`src/rtl/fdma_wframe_sched.sv`:
```
`default_nettype none
// ============================================================================
// Module  : fdma_wframe_sched
// Brief   : uiFDMA write-side frame scheduler that drains a 128-bit line FIFO
//           into a ring of NUM_BUF DDR frame buffers, one burst per request.
// Option  : define FDMA_WFRAME_TIMEOUT_EN to build the REQ/XFER watchdog.
// Revision: 1.0 - initial release
// ============================================================================
module fdma_wframe_sched #(
  parameter logic [31:0] ADDR_BASE   = 32'h0000_0000,
  parameter logic [31:0] BUF_STRIDE  = 32'h0080_0000,
  parameter int          NUM_BUF     = 3,
  parameter logic [31:0] FRAME_BEATS = 32'd600,
  parameter logic [15:0] BURST_LEN   = 16'd256,
  parameter int          FIFO_CNT_W  = 10,
  parameter logic [15:0] TIMEOUT_CYC = 16'd4096
) (
  input  logic                  ui_clk,
  input  logic                  rst,
  input  logic                  enable,
  input  logic                  frame_start,
  input  logic [FIFO_CNT_W-1:0] fifo_rcount,
  output logic                  fifo_rd,
  input  logic [1:0]            rd_buf_idx,
  output logic [31:0]           fdma_waddr,
  output logic                  fdma_wareq,
  output logic [15:0]           fdma_wsize,
  input  logic                  fdma_wbusy,
  input  logic                  fdma_wvalid,
  output logic [1:0]            wr_buf_idx,
  output logic [1:0]            done_buf_idx,
  output logic                  frame_done,
  output logic [7:0]            overrun_cnt,
  output logic                  burst_err,
  output logic                  timeout
);

  typedef enum logic [2:0] {
    S_IDLE = 3'd0,
    S_WAIT = 3'd1,
    S_REQ  = 3'd2,
    S_XFER = 3'd3,
    S_NEXT = 3'd4
  } state_t;

  localparam logic [1:0] c_last_buf = 2'(NUM_BUF - 1);

  state_t      r_state, w_state_nxt;
  logic        r_wareq, r_wbusy_q, r_frame_done, r_burst_err;
  logic [31:0] r_waddr, r_beats_done;
  logic [15:0] r_wsize, r_beat_cnt;
  logic [1:0]  r_wr_buf, r_done_buf;
  logic [7:0]  r_overrun;

  logic        w_start, w_burst_end, w_frame_end, w_busy_fall, w_abort;
  logic [31:0] w_remain, w_addr, w_beats_sum;
  logic [15:0] w_cur_size, w_beats_final;
  logic [1:0]  w_nb1, w_nb2, w_buf_sel;

  assign w_remain    = FRAME_BEATS - r_beats_done;
  assign w_cur_size  = (w_remain > {16'd0, BURST_LEN}) ? BURST_LEN : w_remain[15:0];
  assign w_addr      = ADDR_BASE + ({30'd0, r_wr_buf} * BUF_STRIDE) + {r_beats_done[27:0], 4'b0000};
  assign w_beats_sum = r_beats_done + 32'(r_wsize);
  assign w_busy_fall = r_wbusy_q && !fdma_wbusy;
  // A beat coinciding with the busy fall still belongs to the burst.
  assign w_beats_final = r_beat_cnt + 16'(fdma_wvalid);

  // Skip the reader's buffer; with two buffers the second step lands back on done.
  assign w_nb1     = (r_done_buf == c_last_buf) ? 2'd0 : r_done_buf + 2'd1;
  assign w_nb2     = (w_nb1 == c_last_buf) ? 2'd0 : w_nb1 + 2'd1;
  assign w_buf_sel = (w_nb1 == rd_buf_idx) ? w_nb2 : w_nb1;

  always_comb begin
    w_state_nxt = r_state;
    w_start     = 1'b0;
    w_burst_end = 1'b0;
    w_frame_end = 1'b0;
    case (r_state)
      S_IDLE: begin
        if (frame_start && enable && !fdma_wbusy) begin
          w_start     = 1'b1;
          w_state_nxt = S_WAIT;
        end
      end
      S_WAIT: begin
        if (32'(fifo_rcount) >= 32'(w_cur_size)) w_state_nxt = S_REQ;
      end
      S_REQ: begin
        if (r_wareq && fdma_wbusy) w_state_nxt = S_XFER;
      end
      S_XFER: begin
        if (w_busy_fall) begin
          w_burst_end = 1'b1;
          w_state_nxt = S_NEXT;
        end
      end
      S_NEXT: begin
        w_frame_end = (w_beats_sum == FRAME_BEATS);
        w_state_nxt = w_frame_end ? S_IDLE : S_WAIT;
      end
      default: w_state_nxt = S_IDLE;
    endcase
    if (w_abort) w_state_nxt = S_IDLE;
  end

  always_ff @(posedge ui_clk or posedge rst) begin
    if (rst) begin
      r_state      <= S_IDLE;
      r_wareq      <= 1'b0;
      r_wbusy_q    <= 1'b0;
      r_waddr      <= ADDR_BASE;
      r_wsize      <= 16'd0;
      r_wr_buf     <= 2'd0;
      r_done_buf   <= c_last_buf;
      r_frame_done <= 1'b0;
      r_overrun    <= 8'd0;
      r_burst_err  <= 1'b0;
      r_beats_done <= 32'd0;
      r_beat_cnt   <= 16'd0;
    end else begin
      r_state      <= w_state_nxt;
      r_wareq      <= (w_state_nxt == S_REQ);
      r_wbusy_q    <= fdma_wbusy;
      r_frame_done <= w_frame_end;
      if (w_start) begin
        r_wr_buf     <= w_buf_sel;
        r_beats_done <= 32'd0;
      end else if (r_state == S_NEXT) begin
        r_beats_done <= w_beats_sum;
      end
      // Address/size track WAIT and freeze from its exit through XFER.
      if (r_state == S_WAIT) begin
        r_wsize <= w_cur_size;
        r_waddr <= w_addr;
      end
      if (r_state == S_XFER) begin
        if (w_burst_end || w_abort) begin
          r_beat_cnt <= 16'd0;
          if (w_burst_end && (w_beats_final != r_wsize)) r_burst_err <= 1'b1;
        end else if (fdma_wvalid) begin
          r_beat_cnt <= r_beat_cnt + 16'd1;
        end
      end
      if (w_frame_end) r_done_buf <= r_wr_buf;
      if (frame_start && (r_state != S_IDLE) && (r_overrun != 8'hFF))
        r_overrun <= r_overrun + 8'd1;
    end
  end

`ifdef FDMA_WFRAME_TIMEOUT_EN
  logic [15:0] r_to_cnt;
  logic        r_timeout;
  logic        w_active;

  assign w_active = (r_state == S_REQ) || (r_state == S_XFER);
  assign w_abort  = w_active && (r_to_cnt == TIMEOUT_CYC - 16'd1);
  assign timeout  = r_timeout;

  always_ff @(posedge ui_clk or posedge rst) begin
    if (rst) begin
      r_to_cnt  <= 16'd0;
      r_timeout <= 1'b0;
    end else begin
      if (!w_active || w_abort || (fdma_wbusy && !r_wbusy_q) || fdma_wvalid)
        r_to_cnt <= 16'd0;
      else
        r_to_cnt <= r_to_cnt + 16'd1;
      if (w_abort) r_timeout <= 1'b1;
    end
  end
`else
  logic w_unused_to;
  assign w_unused_to = ^TIMEOUT_CYC;
  assign w_abort     = 1'b0;
  assign timeout     = 1'b0;
`endif

  assign fifo_rd      = (r_state == S_XFER) && fdma_wvalid;
  assign fdma_waddr   = r_waddr;
  assign fdma_wareq   = r_wareq;
  assign fdma_wsize   = r_wsize;
  assign wr_buf_idx   = r_wr_buf;
  assign done_buf_idx = r_done_buf;
  assign frame_done   = r_frame_done;
  assign overrun_cnt  = r_overrun;
  assign burst_err    = r_burst_err;

endmodule
`default_nettype wire

```
`config.mk`:
```
export PLATFORM = asap7
export DESIGN_NAME = fdma_wframe_sched
export DESIGN_NICKNAME = d
export VERILOG_FILES = /design/src/rtl/fdma_wframe_sched.sv
export SDC_FILE = /design/constraint.sdc
export NUM_CORES = 1
export LEC_CHECK = 0
export BUFFER_PORTS_ARGS = -buffer_cell BUFx2_ASAP7_75t_R
export CAP_MARGIN = 20
export CORE_AREA = 1 1 15.6 15.8
export CORNER = BC
export CTS_CLUSTER_DIAMETER = 8
export DETAILED_ROUTE_END_ITERATION = 12
export DIE_AREA = 0 0 16.6 16.8
export PLACE_DENSITY_LB_ADDON = 0.3
export SLEW_MARGIN = 20
export SYNTH_ARGS = -nofsm -noshare
export SYNTH_HDL_FRONTEND = slang
export SYNTH_SLANG_ARGS = --single-unit
```
`constraint.sdc`:
```
# times in ps, capacitances in fF
create_clock -name ui_clk -period 405 [get_ports ui_clk]
set_input_delay 20.25 -clock ui_clk [delete_from_list [all_inputs] [get_ports ui_clk]]
set_output_delay 20.25 -clock ui_clk [all_outputs]
set_load 1 [all_outputs]
```
* Yosys cells after proc, flatten, opt, wreduce, memory -nomap -nowiden
Index checks and enable logic that the tools add are counted.
** Word-level totals
- Register bits after elaboration :: 115
- Output and inout bits :: 65
** Operators by class
- $add $sub $neg :: 8
- Magnitude comparators :: 2
- Equality and inequality tests :: 11
- Muxes and demuxes :: 19
- Reductions and logical operators :: 15
** Operators by type and width (number)
- 32-bit two-way mux :: 2
- 16-bit two-way mux :: 3
- 25-bit by 32-bit adder with 32-bit output :: 1
- 32-bit by 16-bit adder with 32-bit output :: 1
- 32-bit by 10-bit equality test with 1-bit output, second input constant :: 1
- 32-bit by 9-bit > comparator with 1-bit output, second input constant :: 1
- 10-bit by 32-bit subtractor with 32-bit output, first input constant :: 1
- 16-bit by 1-bit adder with 16-bit output :: 1
- 16-bit by 1-bit adder with 16-bit output, second input constant :: 1
- 10-bit by 16-bit greater-or-equal comparator with 1-bit output :: 1
- 16-bit inequality test :: 1
- 3-bit one-hot mux with 5 select lines :: 1
- 3-bit two-way mux :: 4
- 3-bit by 2-bit equality test with 1-bit output, second input constant :: 3
- 8-bit by 1-bit adder with 8-bit output, second input constant :: 1
- 1-bit logical AND :: 8
- 8-bit inequality test, second input constant :: 1
- 1-bit two-way mux :: 6
- 2-bit two-way mux :: 3
- 2-bit by 1-bit adder with 2-bit output, second input constant :: 2
- 2-bit equality test, second input constant :: 2
- 2-bit nonzero test :: 2
- 3-bit by 1-bit equality test with 1-bit output, second input constant :: 1
- 3-bit equality test, second input constant :: 1
- other kinds (6) :: 6

* Depth between registers and ports, before layout
Gate-level depths: netlist of run 1.
- Depth in word-level cells :: 7
- Mapped depth :: 16
- Depth with buffers taken out :: 15

* Worst setup path after synthesis of run 1
Ideal clock, no wire load.
- Kind :: reg2reg
- Start point :: register r_beats_done[1]
- End point :: register r_wareq, in the netlist fdma_wareq
- Setup time :: 14.8 ps
- Data arrival time :: 390.8 ps
- Required time :: 390.2 ps
- Slack :: -0.5 ps
- Cell stages (with the launch flop) :: 16
- Path buffers :: 0
- Clock period less this slack :: 405.5 ps
- Path through :: DFFASRHQNx1 > INVx1 > FAx1 > INVx1 > FAx1 > MAJx2 > OA221x2 > OR2x2 > OA22x2 > AO221x1 > XNOR2x2 > OA211x2 > AND5x1 > AND4x2 > OA211x2 > OA211x2
** On the way
- Longest elaborated chain between the ends :: 7
- Elaborated cells between the ends (all ways) :: 10
- Those cells by class :: 2 x add/sub; 2 x order compare; 2 x eq/ne; 4 x mux
** Ends and longest elaborated chain
- start: declaration :: RTL line 50 : logic [31:0] r_waddr, r_beats_done;
- start signal: assignment :: RTL line 129 : r_beats_done <= w_beats_sum;
- 10-bit by 32-bit subtractor with 32-bit output :: RTL line 60 : assign w_remain = FRAME_BEATS - r_beats_done;
- 32-bit by 9-bit > comparator with 1-bit output :: RTL line 61 : assign w_cur_size = (w_remain > {16'd0, BURST_LEN}) ? BURST_LEN : w_remain[15:0];
- 16-bit two-way mux :: RTL line 61
- 10-bit by 16-bit greater-or-equal comparator with 1-bit output :: RTL line 86 : if (32'(fifo_rcount) >= 32'(w_cur_size)) w_state_nxt = S_REQ;
- 3-bit two-way mux :: RTL line 86
- 3-bit one-hot mux with 5 select lines (*) :: RTL line 78 : case (r_state)
- 3-bit by 2-bit equality test with 1-bit output (*) :: RTL line 122 : r_wareq <= (w_state_nxt == S_REQ);
- end signal: assignment :: RTL line 122
- end: declaration :: RTL line 49 : logic r_wareq, r_wbusy_q, r_frame_done, r_burst_err;
Every way passes the cells marked *; elsewhere a longest branch is shown, timed or not.
A chain may end at the register's enable or synchronous reset.

* Worst setup path in the final report of run 1
- Start point :: register r_beats_done[0]
- End point :: register r_wareq, in the netlist fdma_wareq
The elaborated chain is that of the path after synthesis.

==> flow_summary_export.csv, run 1 <==
group,metric,value,unit
floorplanning,io_pins,83,
worst_setup_path,crit_fanout,4,
worst_setup_path,cp_common_cell,"OA211x2",
timing,hold_viol,0,
final_layout,fin_nets,1067,
final_layout,drive_gt1_share,35.6,%
drt,via_per_inst,7.51,
timing,rsz0062_at_grt,"yes",
pwr,vdd_ir_drop_max,4840,µV
drt,wl_m4,279,µm
worst_setup_path,cp-start-kind,"flip-flop",
worst_setup_path,r2r_end,"fdma_wareq",
timing,finalSetupViolCount,0,
synth,ys_types,49,
worst_setup_path,path_class,"reg -> reg",
clocking,clock_latency,53,ps
timing,setup-tns-final,0,ps
timing,fin_crit,398,ps
global_route,grt_use_total,10.5,%
synth,syn_inst,878,
place,dp_hpwl,1.89,mm
final_layout,syn2layout_area_growth,11.6,%
clocking,cts-buffers-inserted,9,
floorplanning,core,212,µm²
place,io_buffers,70,
timing,worst_slew_pin_slew,200,ps
floorplanning,dieArea,279,µm²
worst_hold_path,hold-path-endpoint,"r_wbusy_q",
drt,drtIter0Drc,174,
worst_setup_path,end_kind,"flip-flop",
run_status,status,"finished clean",
clocking,tritoncts,"built",
global_route,grt_pass1_wl,3.82,mm
clocking,cts_root_buffer,"BUFx4",
drt,ant_nets,0,
drt,drc,0,
timing,fin_hold_ws,2.99,ps
final_layout,n_antenna_cell,0,
place,gp_congestion,0.602,
worst_setup_path,crit_arrival,436,ps
timing,slew_viol_final,0,
timing,setup_slack,6.70,ps
drt,drt_wl_total,2.43,mm
timing,finalCritPeriodShare,98.3,%
floorplanning,initial_core_util,54.4,%
global_route,grt_pass1_vias,7625,
timing,max_freq,2.51,GHz
floorplanning,rows,54,
worst_setup_path,rr_startpoint,"r_beats_done[0]",
pwr,p_leak,74.5,nW
floorplanning,die_x,16.6,µm
synth,ys_ff_latch,104,
synth,synthFlopType,"DFFASRHQNx1",
worst_setup_path,crit_slowest_cell,"DFFASRHQNx1",
place,place_ws,3.47,ps
worst_setup_path,path_cells,"NOR2x1 -> FAx1 -> INVx1 -> FAx1 -> MAJx2 -> OA221x2 -> OR2x2 -> OA22x2 -> AO221x2 -> XNOR2x2 -> OA211x2 -> AND5x1 -> AND4x2 -> OA211x2 -> OA211x2",
floorplanning,dieHeight,16.8,µm
flow_run,cap_violations,0,
timing,slew_headroom,37.5,%
synth,async_reset_ff_share,100,%
pwr,power.density,15200,nW/µm²
drt,first_pass_iters,4,
worst_setup_path,reg2reg_setup_slack,7,ps
worst_setup_path,rr_worst_depth,15,
synth,synth.avg_cell_area,0.131,µm²
worst_setup_path,cp_slowest_stage_delay,48,ps
drt,wl_per_cell,2.10,µm
worst_hold_path,min_from,"fdma_wbusy",
clocking,cts.sinks,104,
clocking,path_clk_slew,26,ps
drt,wl_m2,929,µm
drt,routed-wl-m3,1.17,mm
clocking,htreeDepth,3,
timing,skew,6.07,ps
drt,vias,8696,
synth,yosysSeqAreaShare,34.2,%
worst_setup_path,worstPathRequired,442,ps
global_route,grt_max_degree,55,
clocking,clock_path_buffers,2,
worst_hold_path,holdPathStages,4,
synth,syn_area,115,µm²
worst_hold_path,hp-class,"in -> reg",
global_route,overflow,0,
synth,ys_warn_count,1,
cell type report:
type	instances	area, µm²
inverters	99	4.37
flip-flops and latches	104	39.4
clock inverters	4	0.569
well taps	108	3.15
multi-input cells	594	65.1
clock buffers	11	1.06
tie cells	116	5.07
fillers	1152	83.1
repair buffers	122	9.84
critical path, delay by kind of cell, from the launching register on:
family	cells	cell delay (ps)
AND/OR/NAND/NOR	4	93
XOR/XNOR	1	22
buffers and inverters	1	15
AO/OA/AOI/OAI	6	136
flip-flops	1	48
adder cells (fa/ha/maj)	3	68
layout by cell type (no fill, tap or decap), drive strengths merged, types with 12 or more instances in the layout:
master     synthesis  routed
AND4              27      27
AND3              40      40
OR3               54      54
INV               99     102
OR2               33      33
TIEHI              1     104
AO21              51      51
XNOR2             56      56
OAI21             38      38
OR5               12      12
AND5              12      12
NAND2             46      46
OA21              56      56
TIELO              1      12
OR4               21      21
BUF               79     133
OA211             21      21
NOR2              21      21
DFFASRHQN        104     104
AND2              29      29
MAJ               12      12
cell usage after synthesis, types with 2 or more instances:
library cell / count / area, µm²
BUFx6f: 4 / 0.583
AOI211x1: 2 / 0.350
OR4x1: 20 / 2.04
AO21x1: 51 / 4.46
AND4x1: 26 / 2.65
OAI22x1: 5 / 0.729
AO32x1: 6 / 0.700
XOR2x2: 10 / 1.60
XNOR2x1: 2 / 0.350
NAND2x1: 46 / 4.02
OR3x1: 53 / 4.64
AO22x1: 4 / 0.525
AND2x2: 29 / 2.54
OA31x2: 3 / 0.656
DFFASRHQNx1: 104 / 39.4
NOR3x1: 4 / 0.642
AOI221x1: 2 / 0.408
BUFx3: 8 / 0.700
OAI21x1: 38 / 4.43
AO221x1: 6 / 0.875
OA22x2: 6 / 0.875
AOI22x1: 2 / 0.292
AND3x1: 39 / 3.41
INVx1: 99 / 4.33
OA21x2: 56 / 5.72
OR2x2: 32 / 2.80
XNOR2x2: 54 / 8.66
OR5x1: 11 / 1.28
BUFx2: 64 / 4.67
BUFx4f: 2 / 0.233
AND5x1: 12 / 1.40
MAJx2: 12 / 1.57
FAx1: 3 / 0.612
NOR2x1: 21 / 1.84
AOI21x1: 8 / 0.933
OA211x2: 21 / 2.45
power breakdown:
part,switching [mW],total [mW],internal [mW]
registers,0.0899,0.539,0.449
clock network,0.132,0.199,0.0669
logic,0.582,1.22,0.637
what timing repair did:
action,in CTS,in global routing
setup buffers,0,6
hold endpoints to repair,5,4
setup endpoints to repair,1,2
hold buffers,6,1
pin swaps,0,6
resized for setup,1,1
sequential cells by signal, indices dropped and copies added (netlist names):
register	flops
fdma_wareq	1
fdma_waddr	28
wr_buf_idx	2
r_state	3
burst_err	1
fdma_wsize	9
r_wbusy_q	1
frame_done	1
r_beats_done	32
done_buf_idx	2
r_beat_cnt	16
overrun_cnt	8
how the worst max path moves through the flow:
stage / to / depth (start not counted) / from
floorplan: fdma_wareq / 15 / r_beats_done[1]
global placement: fdma_wareq / 15 / fdma_wsize[1]
detailed placement: fdma_wareq / 15 / fdma_wsize[1]
CTS: fdma_wareq / 15 / fdma_wsize[1]
global route: fdma_wareq / 15 / r_beats_done[0]
finish: fdma_wareq / 15 / r_beats_done[0]
metrics by stage:
step | total power, mW | util (%) | instances | cell area, µm²
6_report | 1.96 | 60.7 | 1158 | 129
3_5_place_dp | 1.76 | 59.4 | 1130 | 126
3_3_place_gp | 1.75 | 59.4 | 1130 | 126
5_1_grt | 2.02 | 60.7 | 1158 | 129
4_1_cts | 1.95 | 60.4 | 1151 | 128
2_1_floorplan | 1.59 | - | 992 | 120
cell families after synthesis:
kind of cell             Yosys count  synth area share [%]
adder cells (fa/ha/maj)           15                  1.90
AND/OR/NAND/NOR                  300                  24.5
buffers and inverters            178                  9.21
flip-flops                       104                  34.2
XOR/XNOR                          66                  9.21
AO/OA/AOI/OAI                    213                  20.9
other                              2                0.0759
metal layers:
layer  GRT usage (%)  part of all wire [%]
M7                 0                     0
M6                 0                     0
M5              2.14                   2.2
M4              2.16                    11
M3              20.9                    48
M2              26.0                    38
Note: power is estimated with default switching activity, not from simulation.
==> inputs of run 2 (changes only) <==
Settings changed: REMOVE_ABC_BUFFERS set to 1.
==> run 2 against run 1 <==
Sequential share of layout area fell by 0.15 points. Die area did not move. Final cell count grew 0.43%. Fmax increased by 0.66%. Worst setup slack improved by 2.6 ps. Design area is 0.48% higher. Combinational power about the same. Clock power rose by 10%. Critical endpoint unchanged. Largest power group unchanged.
==> flow_summary_export.csv, run 2 (synthesis results as in run 1) <==
group,metric,value,unit
run_status,status,"finished clean",
worst_setup_path,cp-start-kind,"flip-flop",
pwr,power.density,15400,nW/µm²
final_layout,regArea,39.4,µm²
floorplanning,dieHeight,16.8,µm
drt,first_pass_iters,4,
clocking,path_clk_slew,23,ps
clocking,cts_root_buffer,"BUFx4",
final_layout,largest_reg_flops,32,
timing,slew_headroom,47.1,%
global_route,grt_use_total,10.8,%
timing,setup_slack,9.32,ps
timing,skew,5.49,ps
final_layout,syn2layout_area_growth,12.2,%
pwr,intPower,1.17,mW
pwr,vdd_ir_drop_max,4340,µV
global_route,grt_pass1_vias,7823,
place,io_buffers,70,
worst_setup_path,crit_arrival,443,ps
pwr,clkPwrFrac,11.0,%
worst_setup_path,worstPathRequired,452,ps
drt,ant_nets,0,
clocking,cts-buffers-inserted,9,
drt,drtIter0Drc,227,
place,place_ws,3.72,ps
drt,routed-wl-m3,1.26,mm
drt,wl_m4,265,µm
final_layout,most-common-layout-cells,"DFFASRHQNx1, TIEHIx1, INVx1, BUFx2, OA21x2",
pwr,p_leak,75.2,nW
floorplanning,die_x,16.6,µm
floorplanning,initial_core_util,54.4,%
global_route,grt_pass1_wl,3.95,mm
floorplanning,rows,54,
floorplanning,core,212,µm²
drt,wl_per_cell,2.15,µm
floorplanning,io_pins,83,
pwr,switching_share,41.0,%
global_route,grt_max_degree,58,
worst_hold_path,hp-class,"in -> reg",
place,dp_hpwl,1.89,mm
worst_setup_path,end_kind,"flip-flop",
final_layout,fillCellCount,1170,
drt,drc,0,
clocking,clock_path_buffers,2,
timing,worst_slew_pin_slew,169,ps
final_layout,n_antenna_cell,0,
final_layout,multi_input_area,65.1,µm²
worst_setup_path,path_class,"reg -> reg",
final_layout,fin_nets,1072,
pwr,p_sw,0.814,mW
drt,wl_m2,893,µm
flow_run,cap_violations,0,
timing,finalCritPeriodShare,97.7,%
timing,setup-tns-final,0,ps
timing,rsz0062_at_grt,"yes",
pwr,pwr-share-seq,26.8,%
clocking,cts.sinks,104,
clocking,clock_latency,53,ps
timing,fin_crit,396,ps
pwr,total_power,1.99,mW
final_layout,drive_gt1_share,35.8,%
global_route,overflow,0,
drt,via_per_inst,7.49,
timing,hold_viol,0,
timing,max_freq,2.53,GHz
place,gp_congestion,0.620,
worst_setup_path,crit_fanout,13,
drt,vias,8711,
final_layout,largest_register,"r_beats_done",
clocking,tritoncts,"built",
floorplanning,dieArea,279,µm²
clocking,htreeDepth,3,
drt,drt_wl_total,2.50,mm
timing,slew_viol_final,0,
pwr,pwr-share-comb,62.2,%
timing,finalSetupViolCount,0,
==> run 2: cell types whose count changed in the layout (fill, tap and decap cells not counted) <==
cell,delta
BUFx3,+4
BUFx12,+1
BUFx2,-1
CKINVDCx5p33,-1
CKINVDCx6p67,+1
INVx1,+1
INVx2,-1
INVx4,+1
==> run 2: repair_timing <==
| item | 4_1_cts | 5_1_grt |
|---|---|---|
| pin swaps | 0 | 3 |
| hold buffers | 8 | 0 |
| hold endpoints to repair | 32 | 0 |
| gates resized for setup | 1 | 1 |
| endpoints found under the setup margin | 1 | 1 |
| setup buffers | 0 | 2 |
==> run 2: area by class of cell <==
class | instances | area share (%)
multi-input combinational | 594 | 50.4
sequential | 104 | 30.5
tap | 108 | 2.44
clock inverter | 5 | 0.530
tie | 116 | 3.93
clock buffer | 10 | 0.891
timing repair buffer | 127 | 7.94
inverter | 99 | 3.37
==> run 2: worst max-delay path, stage by stage, from the launching register on <==
cell and delay, ps:
DFFASRHQNx1 48, BUFx3 23, AND3x4 25, OA211x2 38
OA211x2 30, XNOR2x2 27, OR4x1 26, OR5x2 46
OR3x1 23, OA21x2 15, AND5x1 17, OR5x1 39
OA211x2 26
==> run 2: metrics by stage <==
stage / utilization (%) / std cells / hold WS [ps] / instance area [µm²]
after global placement: 59.8 / 1138 / 24.4 / 127
final: 61.0 / 1163 / 3.10 / 129
after CTS: 60.9 / 1161 / 1.94 / 129
after floorplan: - / 913 / 10.3 / 114
after global routing: 61.0 / 1163 / 2.65 / 129
after detailed placement: 59.8 / 1138 / 24.4 / 127
==> run 2: final timing paths <==
path	start	end	slack (ps)	depth (start not counted)
min reg2reg	overrun_cnt[7]	overrun_cnt[7]	41	1
max reg2reg	r_beats_done[0]	fdma_wareq	9	12
min in group asynchronous	rst	fdma_waddr[13]	10	4
min	fifo_rcount[9]	r_state[0]	3	4
max	r_beats_done[0]	fdma_wareq	9	12
max in group asynchronous	rst	done_buf_idx[1]	304	5
==> run 2: power groups by stage <==
stage | Sequential, mW | Combinational [mW] | Clock [mW]
after floorplan | 0.575 | 0.983 | 0
after global placement | 0.539 | 1.22 | 0
after detailed placement | 0.541 | 1.23 | 0
after CTS | 0.531 | 1.23 | 0.222
after global routing | 0.538 | 1.28 | 0.232
final | 0.531 | 1.24 | 0.219
==> run 2: metal layers <==
metal  up-vias  share of wire [%]  global-route usage [%]
M7           -                  0                       0
M6           0                  0                       0
M5           0                3.1                    2.89
M4          70                 11                    1.82
M3         588                 50                    22.5
M2        4810                 36                    25.4
M1        3243                  -                       -
==> inputs of run 3 (changes only) <==
Settings changed: CORE_AREA 1 1 15.6 15.8 to 1 1 14.5 14.7, DIE_AREA 0 0 16.6 16.8 to 0 0 15.5 15.7, GPL_ROUTABILITY_DRIVEN set to 1.
Clock period 405 ps to 494 ps, I/O delays scaled along.
==> run 3 against run 2 <==
The flow now finishes with violations (negative hold slack). Clock skew is 0.20 ps higher. Die area decreased by 13%. Combinational power fell by 21%. Sequential share of layout area grew 0.78 points. Design area shrank 2.5%. Fmax shrank 9.5%. Flip-flop and latch count unchanged. Final cell count shrank 3.5%. Clock power decreased by 17%. Largest power group unchanged. Hold slack worse by 6.5 ps.
==> flow_summary_export.csv, run 3 (synthesis results as in run 1) <==
group,metric,value,unit
timing,fin_hold_ws,-3.38,ps
run_status,status,"finished, violations left",
final_layout,n_antenna_cell,0,
drt,first_pass_iters,4,
worst_hold_path,hp-class,"in -> async",
place,io_buffers,70,
floorplanning,dieHeight,15.7,µm
worst_setup_path,worstPathRequired,532,ps
clocking,path_clk_slew,24,ps
clocking,cts.sinks,104,
clocking,clock_latency,54,ps
floorplanning,rows,50,
worst_setup_path,cp-start-kind,"flip-flop",
drt,drtIter0Drc,304,
timing,setup_slack,56.8,ps
drt,via_per_inst,7.75,
worst_setup_path,crit_arrival,476,ps
floorplanning,die_x,15.5,µm
worst_setup_path,path_class,"reg -> reg",
final_layout,largest_reg_flops,32,
pwr,power.density,12800,nW/µm²
timing,finalSetupViolCount,0,
drt,wl_per_cell,2.16,µm
final_layout,regArea,39.4,µm²
floorplanning,io_pins,83,
timing,rsz0062_at_grt,"no",
timing,setup-tns-final,0,ps
final_layout,largest_register,"r_beats_done",
global_route,overflow,0,
global_route,grt_pass1_vias,7756,
drt,wl_m4,271,µm
clocking,cts-buffers-inserted,9,
timing,finalCritPeriodShare,88.5,%
clocking,post-cts-setup-buffers,0,
final_layout,drive_gt1_share,33.6,%
final_layout,fin_nets,1038,
final_layout,fillCellCount,1021,
place,placed_area,123,µm²
place,place_ws,64.7,ps
drt,routed-wl-m3,1.25,mm
clocking,htreeDepth,3,
global_route,grt_pass1_wl,3.86,mm
drt,wl_m2,828,µm
worst_setup_path,crit_fanout,7,
timing,slew_headroom,46.9,%
clocking,ctsResizeCount,0,
timing,skew,5.68,ps
timing,fin_crit,437,ps
clocking,clock_path_buffers,2,
drt,vias,8692,
final_layout,multi_input_area,65.1,µm²
floorplanning,core,182,µm²
flow_run,cap_violations,0,
timing,slew_viol_final,0,
final_layout,final_area,126,µm²
place,gp_congestion,0.619,
final_layout,syn2layout_area_growth,9.36,%
timing,max_freq,2.29,GHz
pwr,vdd_ir_drop_max,4430,µV
clocking,tritoncts,"built",
timing,hold_viol,1,
floorplanning,initial_core_util,63.5,%
drt,ant_nets,0,
drt,drt_wl_total,2.43,mm
drt,drc,0,
timing,worst_slew_pin_slew,170,ps
pwr,p_leak,70.5,nW
floorplanning,dieArea,243,µm²
final_layout,most-common-layout-cells,"DFFASRHQNx1, TIEHIx1, INVx1, BUFx2, OA21x2",
run_status,violations,"negative hold slack",
global_route,grt_max_degree,45,
clocking,cts_root_buffer,"BUFx4",
worst_setup_path,end_kind,"flip-flop",
global_route,grt_use_total,12.2,%
place,dp_hpwl,1.82,mm
==> run 3: cell count changes in the layout (fill, tap and decap cells not counted), sizes merged <==
cell / change
BUF: -33
==> run 3: metal layers <==
metal / vias to the layer above / track usage (%) / part of all wire (%)
M1: 3177 / - / -
M2: 4742 / 28.0 / 34
M3: 693 / 25.8 / 52
M4: 78 / 2.47 / 11
M5: 2 / 2.89 / 3.0
M6: 0 / 0 / 0
M7: - / 0 / 0
==> run 3: final cells by class <==
type | count | share of cell area (%)
clock inverters | 5 | 0.532
tie cells | 116 | 4.03
multi-input cells | 594 | 51.7
inverters | 99 | 3.45
clock buffers | 11 | 0.972
repair buffers | 93 | 5.75
flip-flops and latches | 104 | 31.3
well taps | 100 | 2.31
==> run 3: what timing repair did <==
item,in CTS,in global routing
hold buffers,6,1
setup endpoints to repair,0,0
endpoints found under the hold margin,6,2
==> run 3: worst paths after layout <==
| kind | end | cells past startpoint | slack, ps | startpoint |
|---|---|---|---|---|
| worst max-delay path | fdma_wareq | 15 | 57 | r_beats_done[1] |
| worst min-delay path | fdma_waddr[12] | 3 | -3 | rst |
| worst max register to register | fdma_wareq | 15 | 57 | r_beats_done[1] |
| worst min register to register | overrun_cnt[7] | 1 | 41 | overrun_cnt[7] |
| max in group asynchronous | fdma_waddr[29] | 4 | 412 | rst |
| min in group ui_clk | overrun_cnt[7] | 5 | 9 | frame_start |
==> run 3: where the power goes <==
| part | internal [mW] | switching, mW |
|---|---|---|
| Combinational | 0.513 | 0.464 |
| Clock | 0.0674 | 0.114 |
| Sequential | 0.368 | 0.0861 |
==> run 3: critical path, cell delays in order, from the launching register on <==
cell and delay, ps:
DFFASRHQNx1 63, INVx1 23, FAx1 24, INVx1 15
FAx1 22, MAJx2 27, OA221x2 24, OR2x2 21
OA22x2 20, AO221x1 32, XNOR2x2 25, OA211x2 20
AND5x1 26, AND4x2 34, OA211x2 25, OA211x2 20
==> run 3: through the flow <==
step	cells	util, %	hold WS, ps	total power [mW]
final	1122	69.4	-3.38	1.61
after global routing	1122	69.4	7.48	1.67
after CTS	1119	69.2	0.882	1.61
after detailed placement	1097	67.9	28.8	1.43
after global placement	1097	67.9	28.7	1.42
after floorplan	913	-	14.7	1.28
